$ cat config.mk
export PLATFORM = ihp-sg13g2
export DESIGN_NAME = flow_ctrl
export DESIGN_NICKNAME = d
export VERILOG_FILES = /design/src/rtl/flow_ctrl.sv
export SDC_FILE = /design/constraint.sdc
export NUM_CORES = 1
export LEC_CHECK = 0
export BUFFER_PORTS_ARGS = -buffer_cell sg13g2_buf_2
export CORE_MARGIN = 20
export CORE_UTILIZATION = 45
export CTS_CLUSTER_DIAMETER = 30
export CTS_CLUSTER_SIZE = 6
export DETAILED_ROUTE_END_ITERATION = 7
export MAX_ROUTING_LAYER = Metal4
export PLACE_DENSITY = 0.69
export SLEW_MARGIN = 20
export SYNTH_ARGS = -nofsm -noshare
export SYNTH_HDL_FRONTEND = slang
export SYNTH_SLANG_ARGS = --single-unit
$ cat constraint.sdc
create_clock -name clk -period 2.1 [get_ports clk]
set_input_delay 0.315 -clock clk [delete_from_list [all_inputs] [get_ports clk]]
set_output_delay 0.315 -clock clk [all_outputs]
set_load 0.01 [all_outputs]
$ cat src/rtl/flow_ctrl.sv
// rtl/flow_ctrl.sv - pipeline flow controller: hazard/jump/trap/memory-wait/MDU stall
// and flush commands for PC and inter-stage registers, with perf counters.
module flow_ctrl #(
  parameter int MDU_TIMEOUT    = 64,
  parameter int FLOW_WIDTH     = 2,
  parameter int REG_ADDR_WIDTH = 5
) (
  input  logic                      clk,
  input  logic                      rst,
  input  logic                      trap_req_i,
  input  logic                      mem_stall_i,
  input  logic                      jump_taken_i,
  input  logic                      id_ex_mem_rd_i,
  input  logic [REG_ADDR_WIDTH-1:0] id_ex_rd_adder_i,
  input  logic [REG_ADDR_WIDTH-1:0] if_id_rs1_adder_i,
  input  logic [REG_ADDR_WIDTH-1:0] if_id_rs2_adder_i,
  input  logic                      rs1_used_i,
  input  logic                      rs2_used_i,
  input  logic                      mdu_start_i,
  input  logic                      mdu_done_i,
  output logic [FLOW_WIDTH-1:0]     flow_pc_o,
  output logic [FLOW_WIDTH-1:0]     flow_if_id_o,
  output logic [FLOW_WIDTH-1:0]     flow_id_ex_o,
  output logic [FLOW_WIDTH-1:0]     flow_ex_mem_o,
  output logic [FLOW_WIDTH-1:0]     flow_mem_wb_o,
  output logic                      mdu_kill_o,
  output logic [31:0]               stall_cnt_o,
  output logic [31:0]               flush_cnt_o
);

  localparam logic [FLOW_WIDTH-1:0] FLOW_WORK    = FLOW_WIDTH'(0);
  localparam logic [FLOW_WIDTH-1:0] FLOW_STOP    = FLOW_WIDTH'(1);
  localparam logic [FLOW_WIDTH-1:0] FLOW_REFRESH = FLOW_WIDTH'(2);
  localparam logic [7:0]            WAIT_LAST    = 8'(MDU_TIMEOUT - 1);

  typedef enum logic {ST_RUN, ST_MDU_WAIT} state_t;

  state_t      r_state;
  state_t      w_state_next;
  logic        r_done_pend;
  logic [7:0]  r_wait_cnt;
  logic [31:0] r_stall_cnt;
  logic [31:0] r_flush_cnt;

  logic w_in_wait;
  logic w_done_any;
  logic w_timeout;
  logic w_load_use;
  logic w_set_pend;
  logic w_clr_wait;
  logic w_flush_inc;

  assign w_in_wait  = (r_state == ST_MDU_WAIT);
  assign w_done_any = r_done_pend | mdu_done_i;
  assign w_timeout  = w_in_wait && (r_wait_cnt == WAIT_LAST) && !w_done_any;
  assign w_load_use = id_ex_mem_rd_i && (id_ex_rd_adder_i != '0) &&
                      ((rs1_used_i && (if_id_rs1_adder_i == id_ex_rd_adder_i)) ||
                       (rs2_used_i && (if_id_rs2_adder_i == id_ex_rd_adder_i)));

  always_comb begin
    flow_pc_o     = FLOW_WORK;
    flow_if_id_o  = FLOW_WORK;
    flow_id_ex_o  = FLOW_WORK;
    flow_ex_mem_o = FLOW_WORK;
    flow_mem_wb_o = FLOW_WORK;
    mdu_kill_o    = 1'b0;
    w_state_next  = r_state;
    w_set_pend    = 1'b0;
    w_clr_wait    = 1'b0;
    w_flush_inc   = 1'b0;
    if (trap_req_i) begin
      flow_if_id_o  = FLOW_REFRESH;
      flow_id_ex_o  = FLOW_REFRESH;
      flow_ex_mem_o = FLOW_REFRESH;
      w_flush_inc   = 1'b1;
      if (w_in_wait) begin
        mdu_kill_o   = 1'b1;
        w_state_next = ST_RUN;
      end
    end else if (mem_stall_i) begin
      flow_pc_o     = FLOW_STOP;
      flow_if_id_o  = FLOW_STOP;
      flow_id_ex_o  = FLOW_STOP;
      flow_ex_mem_o = FLOW_STOP;
      flow_mem_wb_o = FLOW_REFRESH;
      // a done pulse hidden behind the stall is remembered for the next free cycle
      w_set_pend    = w_in_wait && mdu_done_i;
      if (w_timeout) begin
        mdu_kill_o   = 1'b1;
        w_state_next = ST_RUN;
      end
    end else if (w_in_wait && !w_done_any) begin
      flow_pc_o     = FLOW_STOP;
      flow_if_id_o  = FLOW_STOP;
      flow_id_ex_o  = FLOW_STOP;
      flow_ex_mem_o = FLOW_REFRESH;
      if (w_timeout) begin
        mdu_kill_o   = 1'b1;
        w_state_next = ST_RUN;
      end
    end else if (w_in_wait) begin
      w_state_next = ST_RUN;
    end else if (jump_taken_i) begin
      flow_if_id_o = FLOW_REFRESH;
      flow_id_ex_o = FLOW_REFRESH;
      w_flush_inc  = 1'b1;
    end else if (mdu_start_i) begin
      flow_pc_o     = FLOW_STOP;
      flow_if_id_o  = FLOW_STOP;
      flow_id_ex_o  = FLOW_STOP;
      flow_ex_mem_o = FLOW_REFRESH;
      w_state_next  = ST_MDU_WAIT;
      w_clr_wait    = 1'b1;
    end else if (w_load_use) begin
      flow_pc_o    = FLOW_STOP;
      flow_if_id_o = FLOW_STOP;
      flow_id_ex_o = FLOW_REFRESH;
    end
    if (rst) begin
      flow_pc_o     = FLOW_REFRESH;
      flow_if_id_o  = FLOW_REFRESH;
      flow_id_ex_o  = FLOW_REFRESH;
      flow_ex_mem_o = FLOW_REFRESH;
      flow_mem_wb_o = FLOW_REFRESH;
      mdu_kill_o    = 1'b0;
    end
  end

  always_ff @(posedge clk or posedge rst) begin
    if (rst) begin
      r_state     <= ST_RUN;
      r_done_pend <= 1'b0;
      r_wait_cnt  <= 8'd0;
      r_stall_cnt <= 32'd0;
      r_flush_cnt <= 32'd0;
    end else begin
      r_state <= w_state_next;
      if (w_state_next == ST_RUN) begin
        r_done_pend <= 1'b0;
      end else if (w_set_pend) begin
        r_done_pend <= 1'b1;
      end
      if (w_clr_wait) begin
        r_wait_cnt <= 8'd0;
      end else if (w_in_wait) begin
        r_wait_cnt <= r_wait_cnt + 8'd1;
      end
      if (flow_pc_o != FLOW_WORK) begin
        r_stall_cnt <= r_stall_cnt + 32'd1;
      end
      if (w_flush_inc) begin
        r_flush_cnt <= r_flush_cnt + 32'd1;
      end
    end
  end

  assign stall_cnt_o = r_stall_cnt;
  assign flush_cnt_o = r_flush_cnt;

endmodule
==> results, run 1 <==
- Summed over all layers, the routed wires come to 11.9 mm.
- The arrival time at the worst endpoint is 1530 ps.
- Of the post-synthesis cell area, the dominant cell type holds 0.557.
- The endpoint identified for the worst register-to-register timing path is flush_cnt_o[30].
- The TritonCTS clock tree is built.
- For this run, design rule violations remaining after detail routing come to 0.
- The post-CTS repair timing setup buffer count is 0.
- The area of the core is 14100 µm².
- The power per cell area is 462 nW/µm².
- Entering global routing, the biggest net connects 17 pins.
- The most frequently used flop master after synthesis is sg13g2_dfrbpq_1.
- The final net count is 488.
- The floorplan step set the die height to 160 µm.
- The number of hold-slack violations in the final timing report is 0.
- The total of buffers placed on input and output ports is 98.
- After clock tree synthesis, the clock-pin slew on the worst setup and hold paths is 30 ps.
- In this run, post-CTS repair resized a total of 0 instances.
- Before antenna repair, the detailed router went through 4 iterations.
- In this run the tightest slew margin relative to its limit is 0.862.
- Clock tree synthesis selected as its root buffer the cell sg13g2_buf_4.
- The post-synthesis compound-gate area fraction is 0.0162.
- The final critical-path setup slack is 256 ps.
- Setup violations remaining at the end of the flow were counted as 0.
- OpenSTA, run right after detailed placement, puts the worst setup slack at 202 ps.
- The global-route wire length before repair is 19.3 mm.
- The worst-case reg-to-reg path depth is 8.
- Setup repair after global routing left no endpoint under its margin.
- In this run, synthesis produced a sequential element count of 74.
- The routability-driven placement congestion ratio is 0.776.
- The setup path with the least slack is of type reg2out.
- Synthesis produced a netlist with a net count of 358.
- The cell area that synthesis handed to floorplanning was 6500 µm².
- The clock period could shrink to 1840 ps.
- The clock skew after layout is 4.47 ps.
- The startpoint type of the worst setup path is a register.
- The number of antenna cells inserted is 0.
- The critical path's largest stage delay is 230 ps.
- In the final layout, the share of cells above drive strength 1 is 0.257.
- The maximum fanout encountered on the critical timing path is 5.
- The number of placed I/O pins is 100.
- The detailed-placement wirelength estimate is 9.41 mm.
- The worst setup path is captured at an output port.
- In the synthesized netlist, the number of instances is 333.
- Hold timing on the final database bottoms out at a slack of 251 ps.
- In this run, post-CTS hold repair placed 0 buffers.
- The fraction of synthesized cell area in xor and xnor cells is 0.181.
- The launch point of the worst reg-to-reg path is flush_cnt_o[5].
- The number of tap cells inserted is 0.
- For this run, the number of Yosys warnings is 1.
- The H-tree was split into 4 levels.
- The total overflow left after global routing is 0.
- VDD sags by at most 16.0 mV.
- The most critical setup path has its startpoint at r_state.
- The run finished, with violations left.
- The die is 160 µm wide.
- Clock tree synthesis inserted a total of 17 buffers.
- After detailed routing, the average wire length per cell comes to 25.5 µm.
- Derived from the worst setup path, the maximum achievable clock frequency is 542 MHz.
- The largest total area in the synthesized netlist belongs to sg13g2_dfrbpq_1.
- The overall global routing resource usage is 0.0912.
- Traced cell by cell, the critical path runs through nand3_1, nor2_1, nand3_1, nor2_1, a21o_1, nor2b_1, buf_2.
- After the first detailed-routing iteration, the DRC count stood at 77.
- Summing over every cut layer, the via total after detailed routing is 2702.
- The worst min-delay path class is in2reg.
- The starting density of the core is 0.462.
- The mux contribution to synthesized area is 0.00279.
- The sequential fraction of the synthesis area is 0.557.
- The checks that failed: max-fanout violations.
- In this run the remaining antenna-violating nets after routing total 0.
- The largest family of logic cells by synthesized area is simple AND/OR/NAND/NOR gates.
- The initial antenna violation count came to 0.
- The post-synthesis average cell area is 19.5 µm².
- The static leakage is 436 nW.
- In this run the worst setup path terminates at mdu_kill_o.
- The area share of and/or/nand/nor cells after synthesis is 0.213.
- The largest individual stage delay along the critical path comes from the cell sg13g2_dfrbpq_1.
- For this run, the number of standard cells in the final layout without fillers is 467.
- The clock passes through at most 2 buffers.
- The max-slew violation count is 0.
- By area the synthesized netlist is led by sg13g2_dfrbpq_1, sg13g2_xnor2_1, sg13g2_xor2_1.
- Clock tree synthesis found a total of 74 sinks.
- Dividing the final minimum period by the clock period gives 0.878.
- The number of distinct library cells after synthesis is 31.
- The slew at the pin closest to its max-slew limit is 346 ps.
- The number of rows in the core area is 31.
- The layout overhead on the synthesized area is 20.8%.
- The design draws 3.63 mW.
- The per-cell via count in the routed design is 5.79.
- The number of placed cells counting well taps is 444.
- Setup total negative slack on the finished layout was measured at 0 ps.
- The number of max-fanout violations in the final report is 1.
- The die footprint is 25700 µm².
- The worst-case register-to-register setup slack is 400 ps.
- The clock latency at the later pin of the worst-skew pair is 330 ps.
- The max-cap check violation count is 0.
- The via count of the first global-routing pass is 2954.
- At the worst endpoint, the required time is 1780 ps.
[metal layers]
layer | wire length (µm) | GRT usage
Metal2 | 6100 | 0.158
Metal5 | 0 | -
Metal4 | 112 | 0
Metal3 | 5700 | 0.110
[synthesized netlist by cell type, types with 3 or more instances]
| cell type | instances |
|---|---|
| sg13g2_dfrbpq_1 | 74 |
| sg13g2_xnor2_1 | 60 |
| sg13g2_nand2_1 | 30 |
| sg13g2_nand3_1 | 21 |
| sg13g2_nand4_1 | 21 |
| sg13g2_xor2_1 | 21 |
| sg13g2_nor2_1 | 18 |
| sg13g2_and2_1 | 15 |
| sg13g2_inv_1 | 11 |
| sg13g2_and3_1 | 9 |
| sg13g2_and4_1 | 8 |
| sg13g2_buf_1 | 8 |
| sg13g2_nand2b_1 | 5 |
| sg13g2_nor3_1 | 4 |
| sg13g2_o21ai_1 | 4 |
| sg13g2_nor4_1 | 3 |
| sg13g2_or2_1 | 3 |
[cell usage in the layout, fill, tap and decap left out, types with 3 or more instances in the layout]
cell type and count:
sg13g2_inv_1 17, sg13g2_nand2_1 30, sg13g2_xor2_1 21, sg13g2_and4_1 8
sg13g2_nand2b_1 5, sg13g2_nor3_1 4, sg13g2_and3_1 9, sg13g2_dfrbpq_1 74
sg13g2_nand3_1 21, sg13g2_o21ai_1 4, sg13g2_buf_8 16, sg13g2_nand4_1 21
sg13g2_nor2_1 18, sg13g2_nor4_1 3, sg13g2_and2_1 15, sg13g2_buf_2 99
sg13g2_or2_1 3, sg13g2_buf_1 22, sg13g2_xnor2_1 60
[worst max-delay path, delay by kind of cell (launching register included)]
kind | cells | cell delay, ps
AND/OR/NAND/NOR | 5 | 710
buffers and inverters | 1 | 100
flip-flops | 1 | 230
AO/OA/AOI/OAI | 1 | 150
[area by class of cell]
| class | count | area, µm² |
|---|---|---|
| Multi-Input combinational cell | 237 | 2680 |
| Sequential cell | 74 | 3630 |
| Inverter | 11 | 59.9 |
| Fill cell | 755 | 6200 |
| Clock inverter | 6 | 32.7 |
| Clock buffer | 17 | 392 |
| Timing Repair Buffer | 121 | 1060 |
| Tie cell | 1 | 7.26 |
[state kept, by name, summed over array words and instances, names as in the netlist]
name	flops
r_state	1
flush_cnt_o	32
r_wait_cnt	8
stall_cnt_o	32
r_done_pend	1
[cells by family (layout without fill, tap and decap cells)]
group	after synthesis	after routing
xor+xnor	81	81
compound gates	10	10
simple gates	145	145
mux	1	1
flops	74	74
buf+inv	21	155
other cells	1	1
[how the worst min path moves through the flow]
stage / start / end / slack (ps) / depth (start not counted)
5_1_grt: mdu_done_i / r_done_pend / 240 / 4
6_report: mdu_done_i / r_done_pend / 250 / 4
3_3_place_gp: stall_cnt_o[31] / stall_cnt_o[31] / 270 / 1
3_5_place_dp: flush_cnt_o[27] / flush_cnt_o[27] / 280 / 1
2_1_floorplan: flush_cnt_o[31] / flush_cnt_o[31] / 290 / 1
4_1_cts: mdu_done_i / r_done_pend / 240 / 4
[per-stage QoR]
stage,utilization,instance area (µm²)
floorplan,-,6500
global placement,0.529,7430
detailed placement,0.529,7430
CTS,0.559,7860
global route,0.559,7860
finish,0.559,7860
[power by group]
part           internal (mW)  switching (mW)
sequential              2.16           0.106
clock                  0.582           0.367
combinational          0.205           0.210
total                   2.94           0.684
(Power assumes the default switching activity.)
==> run 2: changes to the inputs <==
CTS_BUF_LIST = sg13g2_buf_8   (was not set)
PLACE_DENSITY = 0.82   (was 0.69)
==> results, run 2 (synthesis gave the netlist of run 1 again) <==
- The critical path starts at r_state.
- The area of the core is 14100 µm² (unchanged).
- The cell with the biggest individual delay on the critical path is sg13g2_dfrbpq_1.
- The top cell types in the final layout, fill and taps aside, are sg13g2_buf_2, sg13g2_dfrbpq_1, sg13g2_xnor2_1, sg13g2_nand2_1, sg13g2_buf_1.
- The first-iteration detailed-routing DRC count is 92 (+19%).
- The initial antenna violation count came to 0 (unchanged).
- The fmax is 575 MHz (+6.0%).
- The number of iterations in the first detailed-routing pass came to 4 (unchanged).
- The worst-case reg-to-reg path depth came to 8 (unchanged).
- The total length of routed Metal4 wires is 71 µm (-37%).
- The maximum fanout encountered on the critical timing path was 5 (unchanged).
- The sequential group share of total power is 0.620 (-0.004).
- The remaining design rule violation count is 0 (unchanged).
- The layout cell share with drive strength beyond 1 is 0.260 (+0.00262).
- The beginning of the worst hold path is flush_cnt_o[31].
- TritonCTS built the clock tree.
- The vertical die dimension is 160 µm (unchanged).
- The starting density of the core is 0.462 (unchanged).
- The width of the die was 160 µm (unchanged).
- The endpoint of the worst hold path is flush_cnt_o[31].
- The slew at the pin closest to its max-slew limit was 425 ps (+78.7 ps).
- The total of buffers placed on input and output ports is 98 (unchanged).
- The CTS sink count came to 74 (unchanged).
- The number of buffer and inverter instances along the worst setup path came to 1 (unchanged).
- The final reports fail on max-fanout violations.
- Setup repair after global routing left no endpoint under its margin.
- The cell class contributing the biggest share of worst-path delay is simple AND/OR/NAND/NOR gates.
- The wire length the detailed router placed on Metal2 is 6.44 mm (+5.4%).
- The overall global routing resource usage came to 0.0906 (-0.000640).
- The vias after detailed routing is 2629 (-2.7%).
- The length of routed Metal3 wiring was 5.40 mm (-5.2%).
- The post-CTS repair timing setup buffer count is 0 (unchanged).
- The ratio of final minimum period to clock period is 0.829 (-0.0495).
- The routability-driven placement congestion ratio is 0.757 (-2.4%).
- The remaining number of nets flagged by the antenna check after routing is 0 (unchanged).
- STA classifies the critical path endpoint as an output port.
- The power per cell area is 461 nW/µm² (-0.23%).
- The area of all sequential standard cells came to 3630 µm² (unchanged).
- The quantity of gates resized following cts is 0 (unchanged).
- The final critical-path setup slack is 360 ps (+104 ps).
- The commonest non-fill, non-tap cell in the layout is sg13g2_buf_2.
- The combinational share of power came to 0.117 (+0.002).
- The average routed wire per standard cell is 25.3 µm (-0.70%).
- The number of buffers inserted by hold repair at cts is 0 (unchanged).
- The count of filler cells inserted in the layout is 750 (-0.66%).
- The clock-pin slew on the worst setup and hold paths was 30 ps (about the same).
- The clock latency at the later pin of the worst-skew pair is 220 ps (-110 ps).
- The layout overhead on the synthesized area is 21.8%.
- The net switching share of the total power is 0.186 (-0.00196).
- The worst min-delay path class is reg2reg.
- The final net count is 491 (+0.61%).
- The net switching power is 680 µW (-0.47%).
- The run finished, with violations left.
- The startpoint type of the worst setup path is a register.
- The internal power contribution is 2.97 mW (+0.82%).
- The clock period minus worst slack came to 1740 ps (-104 ps).
- The static leakage is 435 nW (-0.35%).
- The detailed-placement wirelength estimate is 9.49 mm (+0.90%).
- The number of hold-slack violations in the final timing report is 0 (unchanged).
- The number of antenna cells inserted was 0 (unchanged).
- The multi-input combinational cell area was 2680 µm² (unchanged).
- The per-cell via count in the routed design is 5.59 (-3.3%).
- The number of placed I/O pins is 100 (unchanged).
- The global-route wire length before repair is 19.0 mm (-1.8%).
- The cell at the root of the clock tree is sg13g2_buf_8.
- The arrival time at the worst endpoint is 1430 ps (-100 ps).
- The number of rows in the core area came to 31 (unchanged).
- The remaining max-slew budget at the tightest pin came to 0.831 (-0.0314).
- The detailed-route wire length is 11.9 mm (about the same).
- The number of tap cells inserted came to 0 (unchanged).
- The critical path's largest stage delay is 240 ps (about the same).
- The pin count of the biggest net entering global routing is 17 (unchanged).
- The via count of the first global-routing pass was 2844 (-3.7%).
- The overall overflow remaining after global route is 0 (unchanged).
- The required time at the worst-slack endpoint came to 1780 ps (about the same).
- The max-slew violation count came to 0 (unchanged).
- The total negative setup slack came to 0 ps (unchanged).
- The number of max-fanout violations in the final report was 1 (unchanged).
- Traced cell by cell, the critical path runs through nand3_1, nor2_1, nand3_1, nor2_1, a21o_1, nor2b_1, buf_2.
- The count of H-tree levels built during CTS is 4 (unchanged).
- The capture instance of the worst register-to-register path is stall_cnt_o[28].
- The clock group share of total power is 0.263 (about the same).
- The highest ir drop seen on vdd was 4.23 mV (-73%).
- The clock skew after layout was 3.98 ps (-0.493 ps).
- The hold-critical path depth is 1 (-3).
- The worst setup slack after placement is 202 ps (+0.0520 ps).
- The kind of critical path is reg2out.
- The number of failing setup endpoints in the final timing report is 0 (unchanged).
- The launch point of the worst reg-to-reg path is r_state.
- The clock buffer count from CTS is 17 (unchanged).
- The die footprint was 25700 µm² (unchanged).
- The worst-case register-to-register setup slack is 440 ps (+40 ps).
- The number of buffers on the longest clock path is 2 (unchanged).
- The max-cap check violation count came to 0 (unchanged).
## run 2: stage by stage
step | hold slack [ps] | utilization | power, mW | area [µm²] | instances
after floorplan | 285 | - | 2.50 | 6500 | 333
after global placement | 270 | 0.533 | 2.69 | 7490 | 447
after detailed placement | 279 | 0.533 | 2.72 | 7490 | 447
after CTS | 288 | 0.563 | 3.68 | 7920 | 470
after global routing | 297 | 0.563 | 3.79 | 7920 | 470
final | 284 | 0.563 | 3.65 | 7920 | 470
## run 2: cell type report
type                            instances  share of cell area
Sequential cell                        74               0.458
Multi-Input combinational cell        237               0.339
Timing Repair Buffer                  124               0.140
Clock buffer                           17              0.0506
Inverter                               11             0.00756
Clock inverter                          6             0.00412
Tie cell                                1            0.000916
## run 2: layer usage
| metal | GRT usage | vias up | share of wire |
|---|---|---|---|
| Metal1 | - | 1451 | - |
| Metal2 | 0.158 | 1160 | 0.54 |
| Metal3 | 0.108 | 18 | 0.45 |
| Metal4 | 0.000353 | 0 | 0.0060 |
| Metal5 | - | - | 0 |
## run 2: power groups by stage
stage / clock (mW) / combinational [mW] / sequential (mW)
after floorplan: 0 / 0.213 / 2.29
after global placement: 0 / 0.419 / 2.27
after detailed placement: 0 / 0.436 / 2.28
after CTS: 0.982 / 0.436 / 2.27
after global routing: 1.04 / 0.473 / 2.28
final: 0.961 / 0.426 / 2.26
## run 2: worst reg2reg max path, delay by kind of cell (launching register included)
kind | cells | stage delay [ps]
muxes | 1 | 210
buffers and inverters | 2 | 350
DFF | 1 | 240
and+or+nand+nor | 2 | 180
xor gates and xnor gates | 1 | 130
AOI/OAI and AO/OA | 2 | 440
## run 2: worst max path at each step
stage / endpoint / slack (ps) / depth (start not counted)
floorplan: flow_mem_wb_o[1] / 110 / 2
global placement: stall_cnt_o[22] / 270 / 9
detailed placement: stall_cnt_o[22] / 200 / 9
CTS: mdu_kill_o / 320 / 7
global route: mdu_kill_o / 120 / 7
finish: mdu_kill_o / 360 / 7
==> run 3: changes to the inputs <==
clock period = 1.8 ns   (was 2.1 ns; I/O delays follow)
==> results, run 3 (synthesis gave the netlist of run 1 again) <==
- The first-iteration detailed-routing DRC count is 77 (-16%).
- The cell at the root of the clock tree is sg13g2_buf_8.
- The global routing usage on Metal3 is 0.103 (-0.00499).
- From synthesis to final layout, the design area changed by 21.5%.
- The count of filler cells inserted in the layout is 747 (-0.40%).
- The total power after layout is 4.25 mW (+16%).
- The Metal4 layer usage reported by global route is 0 (-0.000353).
- The total negative setup slack was 0 ps (unchanged).
- The number of max-fanout violations in the final report is 1 (unchanged).
- The overall global routing resource usage was 0.0907 (+0.000160).
- The clock skew after layout came to 6.65 ps (+2.67 ps).
- Setup repair after global routing left no endpoint under its margin.
- The worst setup slack after placement is 72.4 ps (-129 ps).
- In the finished design, the share of the clock period the worst path needs comes to 0.894.
- The number of iterations in the first detailed-routing pass was 4 (unchanged).
- The Metal2 demand-to-capacity share in global routing is 0.166 (+0.00741).
- The fmax is 621 MHz.
- The overall overflow remaining after global route is 0 (unchanged).
- In this run the worst hold path is classified as reg2reg.
- The arrival time at the worst endpoint was 1340 ps (-90 ps).
- The area of the core is 14100 µm² (unchanged).
- The max-slew violation count is 0 (unchanged).
- The run finished, with violations left.
- The slew at the pin closest to its max-slew limit is 263 ps (-162 ps).
- The critical path goes through nand3_1, nor2_1, nand3_1, nor2_2, a21o_1, nor2b_1, buf_2.
- The clock buffer count from CTS is 17 (unchanged).
- The number of buffer and inverter instances along the worst setup path was 1 (unchanged).
- The cell that appears most often on the critical path is sg13g2_nand3_1.
- The number of rows in the core area came to 31 (unchanged).
- The TritonCTS clock tree is built.
- The per-cell via count in the routed design is 5.78 (+3.3%).
- The count of H-tree levels built during CTS is 4 (unchanged).
- Among cell families on the critical path, the largest total delay comes from simple AND/OR/NAND/NOR gates.
- The vertical die dimension is 160 µm (unchanged).
- The number of buffers inserted by hold repair at cts is 0 (unchanged).
- The required time at the worst-slack endpoint is 1530 ps (-250 ps).
- The clock-pin slew on the worst setup and hold paths is 30 ps (about the same).
- In the layout the commonest cells are sg13g2_buf_2, sg13g2_dfrbpq_1, sg13g2_xnor2_1, sg13g2_nand2_1, sg13g2_buf_1.
- The remaining number of nets flagged by the antenna check after routing is 0 (unchanged).
- The average routed wire per standard cell was 25.0 µm (-1.4%).
- The final critical-path setup slack is 190 ps (-170 ps).
- The routability-driven placement congestion ratio came to 0.768 (+1.5%).
- In this run the most used layer during global routing was Metal2.
- The highest ir drop seen on vdd is 10.8 mV (+160%).
- The number of failing setup endpoints in the final timing report came to 0 (unchanged).
- The static leakage is 435 nW (+0.21%).
- The checks that failed: max-fanout violations.
- The width of the die is 160 µm (unchanged).
- The startpoint type of the worst setup path is a register.
- The total of buffers placed on input and output ports is 98 (unchanged).
- The number of buffers on the longest clock path came to 2 (unchanged).
- The starting density of the core was 0.462 (unchanged).
- The number of placed I/O pins was 100 (unchanged).
- The pin count of the biggest net entering global routing is 17 (unchanged).
- The remaining design rule violation count is 0 (unchanged).
- The critical path is of the reg2out type.
- The number of tap cells inserted is 0 (unchanged).
- The final net count is 490 (-0.20%).
- The library cell used most frequently in the layout, excluding fill and tap cells, is sg13g2_buf_2.
- STA classifies the critical path endpoint as an output port.
- The number of hold-slack violations in the final timing report is 0 (unchanged).
- The detailed-route wire length is 11.7 mm (-1.6%).
- The worst path needs 1610 ps of the cycle, external delays included.
- The vias after detailed routing is 2710 (+3.1%).
- The maximum fanout encountered on the critical timing path is 4 (-1).
- The global-route wire length before repair came to 19.0 mm (+0.34%).
- The critical path's largest stage delay is 220 ps (-20 ps).
- The number of antenna cells inserted is 0 (unchanged).
- The detailed-placement wirelength estimate is 9.31 mm (-2.0%).
- The CTS sink count is 74 (unchanged).
- The via count of the first global-routing pass is 2894 (+1.8%).
- The max-cap check violation count is 0 (unchanged).
- The power per cell area was 538 nW/µm² (+17%).
- The initial antenna violation count is 0 (unchanged).
- The die footprint is 25700 µm² (unchanged).
- The layout cell share with drive strength beyond 1 came to 0.262 (+0.00269).
- The worst-case register-to-register setup slack is 200 ps (-240 ps).
- The remaining max-slew budget at the tightest pin came to 0.895 (+0.0645).
- The clock latency at the later pin of the worst-skew pair is 220 ps (about the same).
- The cell with the biggest individual delay on the critical path is sg13g2_dfrbpq_1.
==> run 3: cell types whose count changed in the layout (fill, tap and decap cells not counted), sizes merged <==
cell	change
buf	-1
==> run 3: path summary, 6_finish.rpt <==
kind | from | endpoint | cells past startpoint
worst max-delay path | r_state | mdu_kill_o | 7
worst min-delay path | stall_cnt_o[31] | stall_cnt_o[31] | 1
worst max register to register | flush_cnt_o[6] | flush_cnt_o[20] | 9
worst min register to register | stall_cnt_o[31] | stall_cnt_o[31] | 1
max in group asynchronous | rst | stall_cnt_o[9] | 4
min in group asynchronous | rst | r_wait_cnt[5] | 2
==> run 3: timing repair <==
item	4_1_cts	5_1_grt
gates resized for setup	0	1
endpoints found under the setup margin	0	1
hold endpoints to repair	0	0
setup buffers	0	0
==> run 3: where the power goes <==
part / internal, mW / total (mW) / switching (mW)
Combinational: 0.240 / 0.489 / 0.249
Clock: 0.696 / 1.12 / 0.428
Sequential: 2.52 / 2.64 / 0.116
Total: 3.46 / 4.25 / 0.793
==> run 3: layout make-up <==
type                            instances  area [µm²]  share of cell area
Clock buffer                           17         401              0.0507
Clock inverter                          6        32.7             0.00413
Inverter                               11        61.7             0.00781
Multi-Input combinational cell        237        2690               0.340
Sequential cell                        74        3630               0.459
Tie cell                                1        7.26            0.000918
Timing Repair Buffer                  123        1090               0.138
==> run 3: metrics by stage <==
| step | instances | hold slack [ps] | instance area, µm² | utilization |
|---|---|---|---|---|
| after floorplan | 333 | 285 | 6500 | - |
| after global placement | 446 | 270 | 7470 | 0.531 |
| after detailed placement | 446 | 270 | 7470 | 0.531 |
| after CTS | 469 | 279 | 7900 | 0.562 |
| after global routing | 469 | 290 | 7900 | 0.562 |
| final | 469 | 277 | 7900 | 0.562 |
==> run 3: per-layer routing <==
| metal | share of wire | wire [µm] | vias to the layer above |
|---|---|---|---|
| Metal4 | 0.0072 | 84 | 0 |
| Metal3 | 0.46 | 5360 | 28 |
| Metal5 | 0 | 0 | - |
| Metal1 | - | - | 1447 |
| Metal2 | 0.54 | 6280 | 1235 |
